<file path="src/rtl/mouse_pkg.sv">
// Shared types and constants for the PS/2 mouse paddle tracker.
package mouse_pkg;

  typedef enum logic [1:0] {
    FR_IDLE,
    FR_DATA,
    FR_PARITY,
    FR_STOP
  } frame_state_t;

  typedef enum logic [2:0] {
    IN_BOOT,
    IN_INHIBIT,
    IN_REQ,
    IN_SEND,
    IN_ACK,
    IN_RESP,
    IN_DONE
  } init_state_t;

  localparam logic [7:0] PS2_ENABLE_CMD = 8'hF4;
  localparam logic [7:0] PS2_ACK        = 8'hFA;

  localparam int YSIGN = 5;
  localparam int YOVF  = 7;
  localparam int SYNC  = 3;

endpackage

</file>
<file path="src/rtl/ps2_frame_rx.sv">
// PS/2 device-to-host frame receiver: pin synchronizers, 11-bit frame FSM,
// odd-parity/stop checks and an inactivity timeout.
module ps2_frame_rx
  import mouse_pkg::*;
#(
  parameter int TIMEOUT_CYCLES = 100000
) (
  input  logic       clk,
  input  logic       reset,
  input  logic       ps2clk_in,
  input  logic       ps2data_in,
  input  logic       rx_en,
  input  logic       hold,
  output logic       fall,
  output logic       data_s,
  output logic [7:0] rx_byte,
  output logic       rx_valid,
  output logic       rx_err,
  output logic       timeout
);

  localparam int TW = $clog2(TIMEOUT_CYCLES + 1);

  logic            clk_meta, clk_s, clk_prev, data_meta;
  frame_state_t    state, state_n;
  logic [2:0]      bit_cnt;
  logic [7:0]      shreg;
  logic            par_bit;
  logic [TW-1:0]   tcnt;
  logic            armed;

  // Synchronizers reset to the idle-high bus level so release never fakes an edge.
  always_ff @(posedge clk or negedge reset) begin
    if (!reset) begin
      clk_meta  <= 1'b1;
      clk_s     <= 1'b1;
      clk_prev  <= 1'b1;
      data_meta <= 1'b1;
      data_s    <= 1'b1;
    end else begin
      clk_meta  <= ps2clk_in;
      clk_s     <= clk_meta;
      clk_prev  <= clk_s;
      data_meta <= ps2data_in;
      data_s    <= data_meta;
    end
  end

  assign fall    = clk_prev & ~clk_s;
  assign armed   = (state != FR_IDLE) || hold;
  assign timeout = armed && !fall && (tcnt == TW'(TIMEOUT_CYCLES - 1));
  assign rx_byte = shreg;

  // NOTE: every always_comb output gets a default first so no latch is inferred.
  always_comb begin
    state_n  = state;
    rx_valid = 1'b0;
    rx_err   = 1'b0;
    if (timeout || !rx_en) begin
      state_n = FR_IDLE;
    end else if (fall) begin
      case (state)
        FR_IDLE:   if (!data_s) state_n = FR_DATA;
        FR_DATA:   if (bit_cnt == 3'd7) state_n = FR_PARITY;
        FR_PARITY: state_n = FR_STOP;
        FR_STOP: begin
          state_n = FR_IDLE;
          // Device sends odd parity: the 9 bits must XOR to 1.
          if (data_s && (^{par_bit, shreg})) rx_valid = 1'b1;
          else                               rx_err   = 1'b1;
        end
        default:   state_n = FR_IDLE;
      endcase
    end
  end

  // NOTE: sequential state uses non-blocking assignments only.
  always_ff @(posedge clk or negedge reset) begin
    if (!reset) begin
      state   <= FR_IDLE;
      bit_cnt <= 3'd0;
      shreg   <= 8'd0;
      par_bit <= 1'b0;
      tcnt    <= '0;
    end else begin
      state <= state_n;
      if (state == FR_IDLE) bit_cnt <= 3'd0;
      if (fall && state == FR_DATA) begin
        shreg   <= {data_s, shreg[7:1]};
        bit_cnt <= bit_cnt + 3'd1;
      end
      if (fall && state == FR_PARITY) par_bit <= data_s;
      if (!armed || fall || timeout) tcnt <= '0;
      else                           tcnt <= tcnt + TW'(1);
    end
  end

endmodule

</file>
<file path="src/rtl/mouse_tracker.sv">
// PS/2 mouse to paddle Y position tracker. Optional MOUSE_INIT_EN macro adds
// the host-to-device "enable reporting" (F4) handshake after reset.
module mouse_tracker
  import mouse_pkg::*;
#(
  parameter logic [9:0] PADDLE_MAX     = 10'd440,
  parameter logic [9:0] INIT_POS       = 10'd220,
  parameter int         TIMEOUT_CYCLES = 100000,
  parameter int         INHIBIT_CYCLES = 4000
) (
  input  logic       clk,
  input  logic       reset,
  input  logic       ps2clk_in,
  input  logic       ps2data_in,
  output logic       ps2clk_oe,
  output logic       ps2data_oe,
  output logic [9:0] mousepos,
  output logic       pkt_valid,
  output logic       frame_err
);

  logic              fall, data_s, rx_valid, rx_err, timeout;
  logic [7:0]        rx_byte;
  logic              rx_en, rx_pkt, init_busy, hold;
  logic [1:0]        byte_idx;
  logic              b0_ysign, b0_yovf;
  logic signed [10:0] dy, pos_sum;
  logic [9:0]        next_pos;

  assign hold = init_busy || (byte_idx != 2'd0);

  ps2_frame_rx #(.TIMEOUT_CYCLES(TIMEOUT_CYCLES)) u_rx (
    .clk       (clk),
    .reset     (reset),
    .ps2clk_in (ps2clk_in),
    .ps2data_in(ps2data_in),
    .rx_en     (rx_en),
    .hold      (hold),
    .fall      (fall),
    .data_s    (data_s),
    .rx_byte   (rx_byte),
    .rx_valid  (rx_valid),
    .rx_err    (rx_err),
    .timeout   (timeout)
  );

`ifdef MOUSE_INIT_EN
  localparam int         IW       = $clog2(INHIBIT_CYCLES + 1);
  localparam logic [8:0] TX_FRAME = {~^PS2_ENABLE_CMD, PS2_ENABLE_CMD};

  init_state_t ist, ist_n;
  logic [IW-1:0] icnt;
  logic [3:0]    tx_idx;

  // Clock is held low INHIBIT_CYCLES in total: INHIBIT plus the one-cycle REQ.
  always_comb begin
    ist_n      = ist;
    ps2clk_oe  = 1'b0;
    ps2data_oe = 1'b0;
    rx_en      = 1'b0;
    rx_pkt     = 1'b0;
    init_busy  = 1'b0;
    case (ist)
      IN_BOOT:    ist_n = IN_INHIBIT;
      IN_INHIBIT: begin
        ps2clk_oe = 1'b1;
        if (icnt == IW'(INHIBIT_CYCLES - 2)) ist_n = IN_REQ;
      end
      IN_REQ: begin
        ps2clk_oe  = 1'b1;
        ps2data_oe = 1'b1;
        ist_n      = IN_SEND;
      end
      IN_SEND: begin
        init_busy  = 1'b1;
        ps2data_oe = (tx_idx == 4'd0) ? 1'b1 : ~TX_FRAME[tx_idx - 4'd1];
        if (fall && tx_idx == 4'd9) ist_n = IN_ACK;
      end
      IN_ACK: begin
        init_busy = 1'b1;
        if (fall) ist_n = data_s ? IN_INHIBIT : IN_RESP;
      end
      IN_RESP: begin
        init_busy = 1'b1;
        rx_en     = 1'b1;
        if (rx_valid || rx_err) ist_n = IN_DONE;
      end
      default: begin
        rx_en  = 1'b1;
        rx_pkt = 1'b1;
      end
    endcase
    if (timeout && init_busy) ist_n = IN_INHIBIT;
  end

  always_ff @(posedge clk or negedge reset) begin
    if (!reset) begin
      ist    <= IN_BOOT;
      icnt   <= '0;
      tx_idx <= 4'd0;
    end else begin
      ist    <= ist_n;
      icnt   <= (ist == IN_INHIBIT && ist_n == IN_INHIBIT) ? icnt + IW'(1) : '0;
      if (ist != IN_SEND) tx_idx <= 4'd0;
      else if (fall)      tx_idx <= tx_idx + 4'd1;
    end
  end
`else
  logic unused_cfg;

  assign ps2clk_oe  = 1'b0;
  assign ps2data_oe = 1'b0;
  assign rx_en      = 1'b1;
  assign rx_pkt     = 1'b1;
  assign init_busy  = 1'b0;
  assign unused_cfg = ^{data_s, (INHIBIT_CYCLES == 0)};
`endif

  // Y delta sign lives in byte 0; subtract so mouse-up moves the paddle up.
  always_comb begin
    dy       = {{2{b0_ysign}}, b0_ysign, rx_byte};
    pos_sum  = $signed({1'b0, mousepos}) - dy;
    next_pos = pos_sum[9:0];
    if (pos_sum < 0)                               next_pos = 10'd0;
    else if (pos_sum > $signed({1'b0, PADDLE_MAX})) next_pos = PADDLE_MAX;
  end

  always_ff @(posedge clk or negedge reset) begin
    if (!reset) begin
      mousepos  <= INIT_POS;
      pkt_valid <= 1'b0;
      frame_err <= 1'b0;
      byte_idx  <= 2'd0;
      b0_ysign  <= 1'b0;
      b0_yovf   <= 1'b0;
    end else begin
      pkt_valid <= 1'b0;
      frame_err <= 1'b0;
      if (timeout || rx_err) begin
        byte_idx  <= 2'd0;
        frame_err <= 1'b1;
      end else if (rx_valid && rx_pkt) begin
        case (byte_idx)
          2'd0: begin
            if (rx_byte[SYNC]) begin
              b0_ysign <= rx_byte[YSIGN];
              b0_yovf  <= rx_byte[YOVF];
              byte_idx <= 2'd1;
            end else begin
              frame_err <= 1'b1;
            end
          end
          2'd1: byte_idx <= 2'd2;
          default: begin
            byte_idx  <= 2'd0;
            pkt_valid <= 1'b1;
            if (!b0_yovf) mousepos <= next_pos;
          end
        endcase
      end
    end
  end

endmodule

</file>
<file path="config.mk">
export PLATFORM = asap7
export DESIGN_NAME = mouse_tracker
export DESIGN_NICKNAME = d
export VERILOG_FILES = /design/src/rtl/mouse_pkg.sv /design/src/rtl/ps2_frame_rx.sv /design/src/rtl/mouse_tracker.sv
export SDC_FILE = /design/constraint.sdc
export NUM_CORES = 1
export LEC_CHECK = 0
export BUFFER_PORTS_ARGS = -buffer_cell BUFx2_ASAP7_75t_R
export CAP_MARGIN = 10
export CORE_AREA = 1 1 12 12.2
export CORNER = BC
export DETAILED_ROUTE_END_ITERATION = 6
export DIE_AREA = 0 0 13 13.2
export SLEW_MARGIN = 20
export SYNTH_ARGS = -nofsm -noshare
export SYNTH_HDL_FRONTEND = slang
export SYNTH_SLANG_ARGS = --single-unit
</file>
<file path="constraint.sdc">
# times in ps, capacitances in fF
create_clock -name clk -period 260 [get_ports clk]
set_input_delay 26 -clock clk [delete_from_list [all_inputs] [get_ports clk]]
set_output_delay 26 -clock clk [all_outputs]
set_load 5 [all_outputs]
</file>
### After elaboration in Yosys (flattened, before gate mapping)

Cells that the tools add are included.

| word-level totals | value |
|---|---|
| register bits | 52 |
| latch bits | 0 |
| RAM bits | 0 |
| bits in read-only memories | 0 |
| input port bits | 4 |
| output and inout port bits | 14 |
| logic and storage cells | 88 |
| memories kept | 0 |

| operators by class | value |
|---|---|
| $add $sub $neg | 3 |
| multipliers | 0 |
| divide/modulo/power cells | 0 |
| $lt $le $gt $ge | 2 |
| equal/unequal tests | 9 |
| shift-type cells | 0 |
| muxes and demuxes | 29 |
| bitwise logic cells | 5 |
| reductions and logical operators | 24 |

Operator list:

| cell | count |
|---|---|
| two-way mux 10 bit | 2 |
| adder 17 x 1 -> 17 bit, second input constant | 1 |
| equality test 17 bit, second input constant | 1 |
| two-way mux 17 bit | 1 |
| two-way mux 1 bit | 15 |
| two-way mux 2 bit | 7 |
| > comparator 11 x 10 -> 1 bit, second input constant | 1 |
| less-than comparator 11 x 1 -> 1 bit, second input constant | 1 |
| subtractor 11 x 9 -> 11 bit | 1 |
| nonzero test 2 bit | 5 |
| XOR reduction 9 bit | 1 |
| one-hot mux 2 bit (4 select lines) | 1 |
| AND reduction 4 bit | 2 |
| two-way mux 3 bit | 2 |
| != test 3 x 2 -> 1 bit, second input constant | 2 |
| logical AND 1 bit | 5 |
| equality test 2 x 1 -> 1 bit, second input constant | 2 |
| equality test 2 bit, second input constant | 2 |
| zero test 2 bit | 2 |
| logical OR 1 bit | 4 |
| inverter 1 bit | 4 |
| one-hot mux 2 bit (2 select lines) | 1 |
| adder 3 x 1 -> 3 bit, second input constant | 1 |
| equality test 3 bit, second input constant | 1 |
| 6 further kinds | 7 |

### Depth between registers and ports, before layout

Gate-level depths: netlist of run 1.

| depth | value |
|---|---|
| word-level depth | 9 |
| mapped depth | 11 |
| mapped depth without buffers | 11 |

### Modules after synthesis

A second synthesis of run 1 with hierarchy kept.

| second synthesis, totals | value |
|---|---|
| cells, all modules | 337 |
| area total of the unflattened synthesis | 47.298 sq um |

By module, submodules not included:

| module | instances | cells an instance | area an instance (sq um) | seq. area each (sq um) |
|---|---|---|---|---|
| ps2_frame_rx | 1 | 180 | 26.958 | 13.647 |
| mouse_tracker | 1 | 157 | 20.339 | 5.686 |

### Least setup slack after synthesis of run 1

Ideal clock, no wire load.

| path | value |
|---|---|
| path type | register to register |
| start point | register u_rx.shreg[0] (netlist: u_rx.rx_byte[0]) |
| end point | register mousepos[0] |
| library setup time | 15.7 ps |
| data arrival time | 284.6 ps |
| required time | 244.3 ps |
| slack | -40.3 ps |
| cell stages (with the launch flop) | 12 |
| buffers on the path | 0 |
| clock period less this slack | 300.3 ps |
| cells stage by stage | DFFASRHQNx1 INVx1 AND2x2 FAx1 XNOR2x2 XNOR2x2 AND3x1 AOI211x1 AND5x1 OA211x2 OR4x1 OAI22x1 |

| on the way | value |
|---|---|
| word-level cells in the longest chain between the ends | 9 |
| elaborated cells between the ends (all ways) | 18 |
| classes of those cells | 1 x add/sub; 2 x order compare; 10 x mux; 1 x bitwise; 4 x reduce/logical |

RTL lines:

| item | RTL line | source |
|---|---|---|
| start, declared | ps2_frame_rx.sv:27 | `logic [7:0] shreg;` |
| start signal, assigned | ps2_frame_rx.sv:89 | `shreg <= {data_s, shreg[7:1]};` |
| branches (longest 9 deep; another with subtractor 11 x 9 -> 11 bit) | - |  |
| end signal, assigned | mouse_tracker.sv:157 | `if (!b0_yovf) mousepos <= next_pos;` |
| end, declared | mouse_tracker.sv:17 | `output logic [9:0] mousepos,` |

Several ways; the timed one is not identified.
A chain may end at the register's enable or synchronous reset.

### Worst setup path after layout of run 1

| path | value |
|---|---|
| start point | register u_rx.shreg[0] (netlist: u_rx.rx_byte[0]) |
| end point | register mousepos[1] |

Same word-level chain as after synthesis.

==> parameters.txt, run 1 <==
Parameter                              Value

Route
  DRT Wirelength ... 879 µm
  Remaining antenna violation count ... 0
  Violation count after the first detailed-route iteration ... 20
  Mean number of vias per cell ... 6.28
  Count of vias placed by the detailed router ... 3,447
  Total iterations of the first detailed-routing run ... 3
  DR DRC count ... 0
  Mean routed wirelength per cell ... 1.60 µm

Floorplanning
  Initial core utilization ... 39.0%
  Die Ht ... 13.2 µm
  FP Rows ... 41
  Die W ... 13 µm
  I/O pin cnt ... 18
  Area of the die ... 172 µm²
  Standard cell core area ... 121 µm²

Clock tree
  Clk buf depth ... 2
  Cell chosen for the clock root ... BUFx4
  Later-pin clock latency in the skew report ... 44 ps
  Total number of clock tree sinks ... 51
  CTS Buf Count ... 5
  TritonCTS clock tree ... built
  Clock-pin slew of the registers on the worst-case setup and hold paths ... 20 ps
  H-tree depth ... 2

Final layout
  Post-synthesis to final-layout area growth ... 26.7%
  Commonest cells after routing, fill and taps aside ... 67 x BUFx3, 51 x DFFASRHQNx1, 51 x TIEHIx1, 35 x INVx1, 29 x NAND2x1
  Number of inserted diodes ... 0
  Layout filler cell count ... 666
  Fraction of final layout cells with drive strength greater than 1 ... 40.3%
  Most common cell after layout, fill and taps aside ... BUFx3
  Nets@finish ... 471

GRT
  Routing usage on M3 ... 13.6%
  Number of global-route vias before repair ... 3,133
  Pin count of the biggest net entering global routing ... 29
  Layer with the highest usage after global routing ... M2
  M4 GRT Util ... 1.42%
  First-pass GRT wire length ... 1450 µm
  Total routing usage reported by global routing ... 6.48%
  M2 routing resource usage after global routing ... 15.2%
  Aggregate global routing overflow ... 0

Synth
  Cell area after technology mapping ... 47.3 µm²
  Async set-or-reset flop fraction in the synthesized netlist ... 100%
  Yosys warning count ... 1
  Distinct cell type count after synthesis ... 39
  Register bit count reported by yosys ... 51
  Top_reg_cell synth ... DFFASRHQNx1
  Synth Instances ... 333
  Sequential fraction of the synthesis area ... 40.9%
  Syn_area_per_cell ... 0.142 µm²

Power
  Clock share of power ... 15.5%
  Reg power frac ... 29.1%
  Power Internal ... 0.732 mW
  Total power divided by cell area ... 19,000 nW/µm²
  Total power ... 1.14 mW
  Standby leakage power ... 37.2 nW
  Switching share of total power ... 35.6%
  Switching power total ... 0.404 mW
  Proportion of power drawn by combinational gates ... 55.4%
  Max IR drop VDD ... 0.00676 V

Timing
  Final min period ... 275 ps
  Final critical-path setup slack ... -14.7 ps
  Setup Total Neg Slack ... -128 ps
  Period utilisation layout ... 106%
  Post-route clock skew ... 3.16 ps
  Slew headroom ... 69.6%
  Setup repair after global routing missed its margin ... yes
  Hold violation count in the final report ... 0
  Setup-violating endpoint count in the final report ... 13
  Tightest Pin Transition ... 97.3 ps
  Max Slew Vio Count ... 0
  Fmax ... 3.64 GHz
  WHS ... 3.00 ps

Setup path
  Required time of the critical path ... 292 ps
  Top cell by count, worst path ... XNOR2x2
  Critical path endpoint category ... flip-flop
  Critical path data arrival time ... 307 ps
  CP max FO ... 4
  Critical Path Slowest Stage Cell ... DFFASRHQNx1
  Startpoint type of the worst setup path ... flip-flop
  Cell type group with the largest total delay on the critical path ... simple AND/OR/NAND/NOR gates
  CP Class ... reg -> reg
  Max incr delay on CP ... 47 ps
  Series of cell instances along the critical path ... INVx2 > AND2x4 > FAx1 > XNOR2x2 > XNOR2x2 > AND3x1 > AOI211x1 > AND5x1 > OA211x2 > OR4x2 > OAI22x1
  Total buffers and inverters traversed by the critical path ... 1

Placement
  Post-placement setup slack ... -22.0 ps
  Post-detailed-placement half-perimeter wirelength ... 693 µm
  Port Buffer Count ... 14
  Final weighted congestion in routability-driven placement ... 0.500

Status
  Status ... finished, violations left
  Failing checks ... setup timing

Worst hold path
  Worst hold-check path type ... in -> async

Flow run
  Max-cap viol count ... 0
what timing repair did:
action                                  in CTS  in global routing
hold buffers                                 5                  0
pin swaps                                    9                  6
endpoints found under the setup margin      10                 16
hold endpoints to repair                    15                  0
setup buffers                                4                  4
gates resized for setup                      2                  4
sequential cells by signal, summed over array words and instances, names as in the netlist, 2 cells and up:
signal / count
byte_idx: 2
mousepos: 9
u_rx.bit_cnt: 3
u_rx.rx_byte: 8
u_rx.state: 2
u_rx.tcnt: 17
worst register-to-register path, delay by kind of cell, from the launching register on:
family	cells	stage delay, ps
buffers and inverters	1	8
adder cells (fa/ha/maj)	1	22
AND/OR/NAND/NOR	4	91
flip-flops	1	47
XOR/XNOR	2	51
AO/OA/AOI/OAI	3	44
power groups by stage:
stage	Clock [mW]	Combinational (mW)	Sequential, mW
floorplan	0	0.489	0.327
global placement	0	0.597	0.339
detailed placement	0	0.599	0.340
CTS	0.180	0.620	0.332
global route	0.187	0.657	0.334
finish	0.176	0.630	0.330
through the flow:
step	util, %	instances	instance area, µm²
5_1_grt	49.4	549	59.9
3_3_place_gp	47.5	528	57.6
4_1_cts	49.0	545	59.4
6_report	49.4	549	59.9
3_5_place_dp	47.5	528	57.6
2_1_floorplan	-	385	49.8
per-layer routing:
layer / up-vias / wire [µm]
M1: 1347 / -
M2: 1935 / 349
M3: 154 / 462
M4: 11 / 55
M5: 0 / 11
M6: 0 / 0
M7: - / 0
cells by family after synthesis:
logic type               share of synthesized area, %
flip-flops                                       40.9
AO/OA/AOI/OAI                                    18.9
adder cells (fa/ha/maj)                         0.709
XOR/XNOR                                         7.80
other                                           0.185
buffers and inverters                            5.83
AND/OR/NAND/NOR                                  25.7
final timing paths:
| kind | depth (start not counted) | endpoint | from | slack [ps] |
|---|---|---|---|---|
| setup / recovery | 11 | mousepos[1] | u_rx.rx_byte[0] | -15 |
| hold reg to reg | 1 | u_rx.clk_s | u_rx.clk_meta | 31 |
| hold / removal | 2 | mousepos[1] | reset | 3 |
| setup reg to reg | 11 | mousepos[1] | u_rx.rx_byte[0] | -15 |
| min in group clk | 3 | u_rx.clk_meta | ps2clk_in | 3 |
| max in group asynchronous | 3 | u_rx.tcnt[10] | reset | 182 |
cells in the mapped netlist, drive strengths merged (3+ instances only):
master | n | share of area, %
AND2 | 16 | 3.0
AND3 | 30 | 5.6
AND4 | 4 | 0.86
AO21 | 16 | 3.0
AO22 | 6 | 1.7
AOI21 | 10 | 2.5
AOI211 | 5 | 1.8
BUF | 16 | 2.5
DFFASRHQN | 51 | 41
INV | 36 | 3.3
NAND2 | 30 | 5.5
NOR2 | 8 | 1.5
OA21 | 11 | 2.4
OA211 | 5 | 1.2
OA31 | 3 | 1.4
OAI21 | 4 | 0.99
OAI22 | 5 | 1.5
OR2 | 13 | 2.7
OR3 | 15 | 3.0
OR4 | 10 | 2.2
XNOR2 | 16 | 5.4
XOR2 | 7 | 2.4
layout make-up:
| cell class | count | area [µm²] | area share, % |
|---|---|---|---|
| Tap cell | 82 | 2.39 | 3.99 |
| Sequential cell | 51 | 19.3 | 32.3 |
| Tie cell | 54 | 2.36 | 3.94 |
| Timing Repair Buffer | 90 | 7.83 | 13.1 |
| Inverter | 36 | 1.59 | 2.65 |
| Multi-Input combinational cell | 228 | 25.5 | 42.5 |
| Clock buffer | 8 | 0.933 | 1.56 |
Note: power is estimated with default switching activity, not from simulation.
==> inputs of run 2 (changes only) <==
Clock period 260 ps to 290 ps, I/O delays scaled along.
==> parameters.txt, run 2 (synthesis gave the netlist of run 1 again) <==
Parameter                              Value

Setup path
  Critical path endpoint category ... flip-flop (unchanged)
  Required time of the critical path ... 323 ps (was 292 ps)
  Total buffers and inverters traversed by the critical path ... 0 (was 1)
  CP Class ... reg -> reg (unchanged)
  CP max FO ... 4 (unchanged)
  Cell type group with the largest total delay on the critical path ... simple AND/OR/NAND/NOR gates (unchanged)
  Series of cell instances along the critical path ... OR5x1 > OR3x2 > OR3x2 > OR3x2 > OR3x2 > OR3x2 > XOR2x2 > AND2x2 (was INVx2 > AND2x4 > FAx1 > XNOR2x2 > XNOR2x2 > AND3x1 > AOI211x1 > AND5x1 > OA211x2 > OR4x2 > OAI22x1)
  Startpoint type of the worst setup path ... flip-flop (unchanged)
  Critical Path Slowest Stage Cell ... DFFASRHQNx1 (unchanged)
  Max incr delay on CP ... 49 ps (was 47 ps)
  Top cell by count, worst path ... OR3x2 (was XNOR2x2)
  Critical path data arrival time ... 318 ps (was 307 ps)

Timing
  Setup Total Neg Slack ... 0 ps (was -128 ps)
  Post-route clock skew ... 3.21 ps (was 3.16 ps)
  Period utilisation layout ... 98.3% (was 106%)
  Max Slew Vio Count ... 0 (unchanged)
  Setup-violating endpoint count in the final report ... 0 (was 13)
  Slew headroom ... 50.4% (was 69.6%)
  Final min period ... 285 ps (was 275 ps)
  Setup repair after global routing missed its margin ... no (was yes)
  Tightest Pin Transition ... 159 ps (was 97.3 ps)
  Hold violation count in the final report ... 0 (unchanged)
  Fmax ... 3.51 GHz (was 3.64 GHz)

Clock tree
  H-tree depth ... 2 (unchanged)
  Later-pin clock latency in the skew report ... 45 ps (was 44 ps)
  Clock-pin slew of the registers on the worst-case setup and hold paths ... 22 ps (was 20 ps)
  CTS Buf Count ... 5 (unchanged)
  TritonCTS clock tree ... built (unchanged)
  Cell chosen for the clock root ... BUFx4 (unchanged)
  Total number of clock tree sinks ... 51 (unchanged)
  Clk buf depth ... 2 (unchanged)
  Post-CTS setup-driven buffer insertion count ... 0 (was 4)

Final layout
  Largest register FFs ... 17 (unchanged)
  Filler-free cell count of the finished design ... 500 (was 549)
  Fraction of final layout cells with drive strength greater than 1 ... 32.1% (was 40.3%)
  Nets@finish ... 422 (was 471)
  Commonest cells after routing, fill and taps aside ... 51 x DFFASRHQNx1, 51 x TIEHIx1, 35 x INVx1, 30 x NAND2x1, 29 x AND3x1 (was 67 x BUFx3, 51 x DFFASRHQNx1, 51 x TIEHIx1, 35 x INVx1, 29 x NAND2x1)
  Number of inserted diodes ... 0 (unchanged)
  Register with the highest flop count ... u_rx.tcnt (unchanged)
  Final Core Density ... 45.5% (was 49.4%)
  Layout filler cell count ... 645 (was 666)
  Post-synthesis to final-layout area growth ... 16.7% (was 26.7%)

Route
  Total iterations of the first detailed-routing run ... 4 (was 3)
  Violation count after the first detailed-route iteration ... 63 (was 20)
  Mean number of vias per cell ... 6.52 (was 6.28)
  Count of vias placed by the detailed router ... 3,259 (was 3,447)
  Remaining antenna violation count ... 0 (unchanged)
  DR DRC count ... 0 (unchanged)
  Mean routed wirelength per cell ... 1.75 µm (was 1.60 µm)
  DRT Wirelength ... 876 µm (was 879 µm)

Power
  Reg power frac ... 32.4% (was 29.1%)
  Max IR drop VDD ... 0.00434 V (was 0.00676 V)
  Clock share of power ... 15.3% (was 15.5%)
  Proportion of power drawn by combinational gates ... 52.3% (was 55.4%)
  Switching power total ... 0.365 mW (was 0.404 mW)
  Switching share of total power ... 38.6% (was 35.6%)
  Power Internal ... 0.581 mW (was 0.732 mW)
  Standby leakage power ... 30.9 nW (was 37.2 nW)
  Total power divided by cell area ... 17,100 nW/µm² (was 19,000 nW/µm²)

Floorplanning
  FP Rows ... 41 (unchanged)
  Die W ... 13 µm (unchanged)
  Area of the die ... 172 µm² (unchanged)
  Die Ht ... 13.2 µm (unchanged)
  Standard cell core area ... 121 µm² (unchanged)
  I/O pin cnt ... 18 (unchanged)
  Initial core utilization ... 39.0% (unchanged)

Placement
  Final weighted congestion in routability-driven placement ... 0.533 (was 0.500)
  Port Buffer Count ... 14 (unchanged)
  Placed Cells ... 488 (was 528)
  Post-detailed-placement half-perimeter wirelength ... 675 µm (was 693 µm)

GRT
  First-pass GRT wire length ... 1420 µm (was 1450 µm)
  Total routing usage reported by global routing ... 6.32% (was 6.48%)
  Aggregate global routing overflow ... 0 (unchanged)
  Pin count of the biggest net entering global routing ... 37 (was 29)
  Number of global-route vias before repair ... 3,023 (was 3,133)

Worst hold path
  Worst hold-check path type ... in -> async (unchanged)

Status
  Status ... finished clean (was finished, violations left)

Flow run
  Max-cap viol count ... 0 (unchanged)
-- run 2: cell types whose count changed in the layout (fill, tap and decap cells not counted), moves of 2 or more --
cell	previous run	this run
BUFx2	20	18
BUFx3	67	23
BUFx6f	4	0
BUFx8	2	0
INVx3	0	2
OR3x1	7	9
OR3x2	7	5
-- run 2: layout make-up --
cell class | instances | area, µm² | share of cell area (%)
well taps | 82 | 2.39 | 4.33
repair buffers | 41 | 3.32 | 6.02
clock inverters | 3 | 0.496 | 0.898
multi-input cells | 228 | 25.2 | 45.7
inverters | 36 | 1.59 | 2.88
flip-flops and latches | 51 | 19.3 | 35.0
clock buffers | 5 | 0.510 | 0.924
tie cells | 54 | 2.36 | 4.28
-- run 2: worst paths after layout --
check,to,from,cells past startpoint,slack [ps]
max,u_rx.tcnt[15],u_rx.tcnt[3],8,5
min reg2reg,u_rx.clk_s,u_rx.clk_meta,1,30
max reg2reg,u_rx.tcnt[15],u_rx.tcnt[3],8,5
min in group clk,u_rx.data_meta,ps2data_in,3,4
max in group asynchronous,u_rx.clk_meta,reset,1,219
min,mousepos[8],reset,1,2
-- run 2: power groups by stage --
stage / clock (mW) / combinational [mW] / sequential (mW)
after floorplan: 0 / 0.438 / 0.293
after global placement: 0 / 0.490 / 0.312
after detailed placement: 0 / 0.491 / 0.313
after CTS: 0.149 / 0.495 / 0.306
after global routing: 0.157 / 0.513 / 0.310
final: 0.145 / 0.495 / 0.306
-- run 2: through the flow --
step	hold WS (ps)	area [µm²]	power [mW]	setup slack, ps
2_1_floorplan	3.21	49.6	0.731	-2.95
3_3_place_gp	30.1	53.9	0.802	9.15
3_5_place_dp	30.2	53.9	0.804	5.09
4_1_cts	2.74	55.2	0.950	0.595
5_1_grt	1.18	55.2	0.980	0.192
6_report	1.70	55.2	0.946	4.94
-- run 2: routing by layer --
| layer | GRT usage (%) | vias to the layer above | wire, µm | part of all wire [%] |
|---|---|---|---|---|
| M1 | - | 1250 | - | - |
| M2 | 14.5 | 1864 | 355 | 41 |
| M3 | 13.3 | 128 | 455 | 52 |
| M4 | 1.53 | 17 | 51 | 5.8 |
| M5 | 1.46 | 0 | 14 | 1.6 |
| M6 | 0 | 0 | 0 | 0 |
| M7 | 0 | - | 0 | 0 |
-- run 2: timing repair --
item	4_1_cts	5_1_grt
endpoints found under the setup margin	0	5
resized for setup	0	2
hold endpoints to repair	2	0
hold buffers	4	0
==> inputs of run 3 (changes only) <==
Settings changed: ABC_AREA set to 1, CORE_AREA 1 1 12 12.2 to 1 1 12.5 12.7, DIE_AREA 0 0 13 13.2 to 0 0 13.5 13.7.
==> parameters.txt, run 3 <==
Parameter                              Value

Status
  Status ... finished clean (unchanged)

Setup path
  Max incr delay on CP ... 53 ps (was 49 ps)
  Critical path endpoint category ... flip-flop (unchanged)
  Critical path startpoint ... mousepos[0] (was u_rx.tcnt[3])
  Series of cell instances along the critical path ... INVx1 > NOR2x1 > FAx1 > INVx1 > XOR2x2 > NOR2x1 > AOI21x1 > NAND2x1 > OAI21x1 > AOI211x1 > NAND2x1 > OAI21x1 (was OR5x1 > OR3x2 > OR3x2 > OR3x2 > OR3x2 > OR3x2 > XOR2x2 > AND2x2)
  CP max FO ... 4 (unchanged)
  Termination of the worst setup path ... mousepos[0] (was u_rx.tcnt[15])
  CP Class ... reg -> reg (unchanged)
  Number of cells traversed by the worst register-to-register path ... 12 (was 8)
  Critical Path Slowest Stage Cell ... DFFASRHQNx1 (unchanged)
  Required time of the critical path ... 330 ps (was 323 ps)
  End of the worst register-to-register path ... mousepos[0] (was u_rx.tcnt[15])
  Worst setup slack for register-to-register paths ... 16 ps (was 5 ps)
  Startpoint type of the worst setup path ... flip-flop (unchanged)
  Critical path data arrival time ... 314 ps (was 318 ps)
  Beginning of the worst register-to-register path ... mousepos[0] (was u_rx.tcnt[3])

Final layout
  Nets@finish ... 470 (was 422)
  Commonest cells after routing, fill and taps aside ... 61 x INVx1, 59 x NAND2x1, 51 x DFFASRHQNx1, 51 x TIEHIx1, 48 x NOR2x1 (was 51 x DFFASRHQNx1, 51 x TIEHIx1, 35 x INVx1, 30 x NAND2x1, 29 x AND3x1)
  Post-synthesis to final-layout area growth ... 12.1% (was 16.7%)
  Number of inserted diodes ... 0 (unchanged)
  Final instance area ... 57.5 µm² (was 55.2 µm²)
  Register with the highest flop count ... u_rx.tcnt (unchanged)
  Final Core Density ... 43.3% (was 45.5%)
  Largest register FFs ... 17 (unchanged)
  Most common cell after layout, fill and taps aside ... INVx1
  Fraction of final layout cells with drive strength greater than 1 ... 19.4% (was 32.1%)

Clock tree
  Cell chosen for the clock root ... BUFx4 (unchanged)
  Resized Gates After CTS ... 0 (unchanged)
  Later-pin clock latency in the skew report ... 45 ps (about the same)
  Post-CTS setup-driven buffer insertion count ... 0 (unchanged)
  TritonCTS clock tree ... built (unchanged)
  Clk buf depth ... 2 (unchanged)
  CTS Buf Count ... 5 (unchanged)
  Clock-pin slew of the registers on the worst-case setup and hold paths ... 23 ps (was 22 ps)
  Total number of clock tree sinks ... 51 (unchanged)
  Hold_buf cts ... 4 (unchanged)
  H-tree depth ... 2 (unchanged)

Timing
  Setup repair after global routing missed its margin ... no (unchanged)
  Period utilisation layout ... 94.5% (was 98.3%)
  Setup Total Neg Slack ... 0 ps (unchanged)
  Tightest Pin Transition ... 134 ps (was 159 ps)
  Max Slew Vio Count ... 0 (unchanged)
  Post-route clock skew ... 3.27 ps (was 3.21 ps)
  Hold violation count in the final report ... 0 (unchanged)
  Slew headroom ... 58.0% (was 50.4%)
  Setup-violating endpoint count in the final report ... 0 (unchanged)
  Fmax ... 3.65 GHz (was 3.51 GHz)
  Final min period ... 274 ps (was 285 ps)

Route
  Remaining antenna violation count ... 0 (unchanged)
  DRT Wirelength ... 828 µm (was 876 µm)
  WL M3 ... 429 µm (was 455 µm)
  Violation count after the first detailed-route iteration ... 63 (unchanged)
  Mean number of vias per cell ... 5.89 (was 6.52)
  DR DRC count ... 0 (unchanged)
  Total iterations of the first detailed-routing run ... 3 (was 4)
  Mean routed wirelength per cell ... 1.50 µm (was 1.75 µm)
  Count of vias placed by the detailed router ... 3,244 (was 3,259)
  Length of routed wiring on M2 ... 346 µm (was 355 µm)
  DR WL M4 ... 39 µm (was 51 µm)

Power
  Total power ... 1.32 mW (was 0.946 mW)
  Standby leakage power ... 29.5 nW (was 30.9 nW)
  Max IR drop VDD ... 0.00512 V (was 0.00434 V)
  Total power divided by cell area ... 23,000 nW/µm² (was 17,100 nW/µm²)

Placement
  Area after detailed placement ... 56.6 µm² (was 53.9 µm²)
  Post-detailed-placement half-perimeter wirelength ... 669 µm (was 675 µm)
  Port Buffer Count ... 14 (unchanged)
  Final weighted congestion in routability-driven placement ... 0.505 (was 0.533)

GRT
  Number of global-route vias before repair ... 3,033 (was 3,023)
  Aggregate global routing overflow ... 0 (unchanged)
  Pin count of the biggest net entering global routing ... 36 (was 37)
  Total routing usage reported by global routing ... 5.84% (was 6.32%)
  First-pass GRT wire length ... 1410 µm (was 1420 µm)

Floorplanning
  Die W ... 13.5 µm (was 13 µm)
  Standard cell core area ... 133 µm² (was 121 µm²)
  Initial core utilization ... 38.6% (was 39.0%)
  I/O pin cnt ... 18 (unchanged)
  FP Rows ... 43 (was 41)
  Area of the die ... 185 µm² (was 172 µm²)
  Die Ht ... 13.7 µm (was 13.2 µm)

Synth
  Post-synthesis cell type with the largest combined area ... DFFASRHQNx1 (unchanged)
  Cell area after technology mapping ... 51.4 µm² (was 47.3 µm²)
  Distinct cell type count after synthesis ... 33 (was 39)
  Area share of the largest cell type after synthesis ... 37.6% (was 40.9%)
  Largest cells by area after synthesis ... DFFASRHQNx1 38%, NAND2x1 10%, NOR2x1 8.2% (was DFFASRHQNx1 41%, NAND2x1 5.5%, XNOR2x2 5.4%)
  Async set-or-reset flop fraction in the synthesized netlist ... 100% (unchanged)
  Most numerous cell types in the synthesized netlist ... 61 x INVx1, 59 x NAND2x1, 51 x DFFASRHQNx1 (was 51 x DFFASRHQNx1, 36 x INVx1, 30 x NAND2x1)
  Syn_area_per_cell ... 0.131 µm² (was 0.142 µm²)
  Sequential fraction of the synthesis area ... 37.6% (was 40.9%)
  Top_reg_cell synth ... DFFASRHQNx1 (unchanged)
  Yosys warning count ... 1 (unchanged)
  Synth Instances ... 393 (was 333)
  Register bit count reported by yosys ... 51 (unchanged)
  Most frequent cell after synthesis ... INVx1 (was DFFASRHQNx1)

Worst hold path
  Worst hold-check path type ... in -> async (unchanged)

Flow run
  Max-cap viol count ... 0 (unchanged)
-- run 3: stage by stage --
stage / worst slack [ps] / hold slack, ps / instances
3_5_place_dp: 20.2 / 30.2 / 540
2_1_floorplan: 18.9 / 3.21 / 445
4_1_cts: 18.2 / 3.79 / 551
6_report: 16.0 / 3.95 / 551
5_1_grt: 5.65 / 2.46 / 551
3_3_place_gp: 23.4 / 30.2 / 540
-- run 3: per-layer routing --
metal	global-route usage, %	share of wire, %
M2	13.5	42
M3	12.1	52
M4	1.50	4.7
M5	1.26	1.6
M6	0	0
M7	0	0
-- run 3: area by class of cell --
type | count | area [µm²]
clock buffers | 5 | 0.510
multi-input cells | 260 | 27.6
flip-flops and latches | 51 | 19.3
inverters | 67 | 3.02
fillers | 723 | 75.4
clock inverters | 2 | 0.160
well taps | 86 | 2.51
tie cells | 54 | 2.36
repair buffers | 26 | 2.01
-- run 3: power breakdown --
part | internal (mW) | switching [mW]
Sequential | 0.266 | 0.0649
Clock | 0.0458 | 0.0852
Combinational | 0.379 | 0.483
-- run 3: kinds of logic after synthesis --
| group | synth area share [%] |
|---|---|
| xor+xnor | 8.21 |
| fa+ha+maj | 0.398 |
| simple gates | 30.6 |
| other cells | 0.170 |
| buf+inv | 8.35 |
| compound gates | 14.7 |
| flops | 37.6 |
-- run 3: how the worst min path moves through the flow --
stage                    start             end  slack [ps]  cells after the start
floorplan                reset     mousepos[2]           3                      0
global placement     ps2clk_in   u_rx.clk_meta          30                      1
detailed placement   ps2clk_in   u_rx.clk_meta          30                      1
CTS                 ps2data_in  u_rx.data_meta           4                      3
global route        ps2data_in  u_rx.data_meta           2                      3
finish                   reset    u_rx.tcnt[3]           4                      1
-- run 3: critical path, delay by kind of cell, from the launching register on --
family / cells / cell delay, ps
compound gates: 4 / 63
xor+xnor: 1 / 32
fa+ha+maj: 1 / 28
buf+inv: 2 / 41
flops: 1 / 53
simple gates: 4 / 52
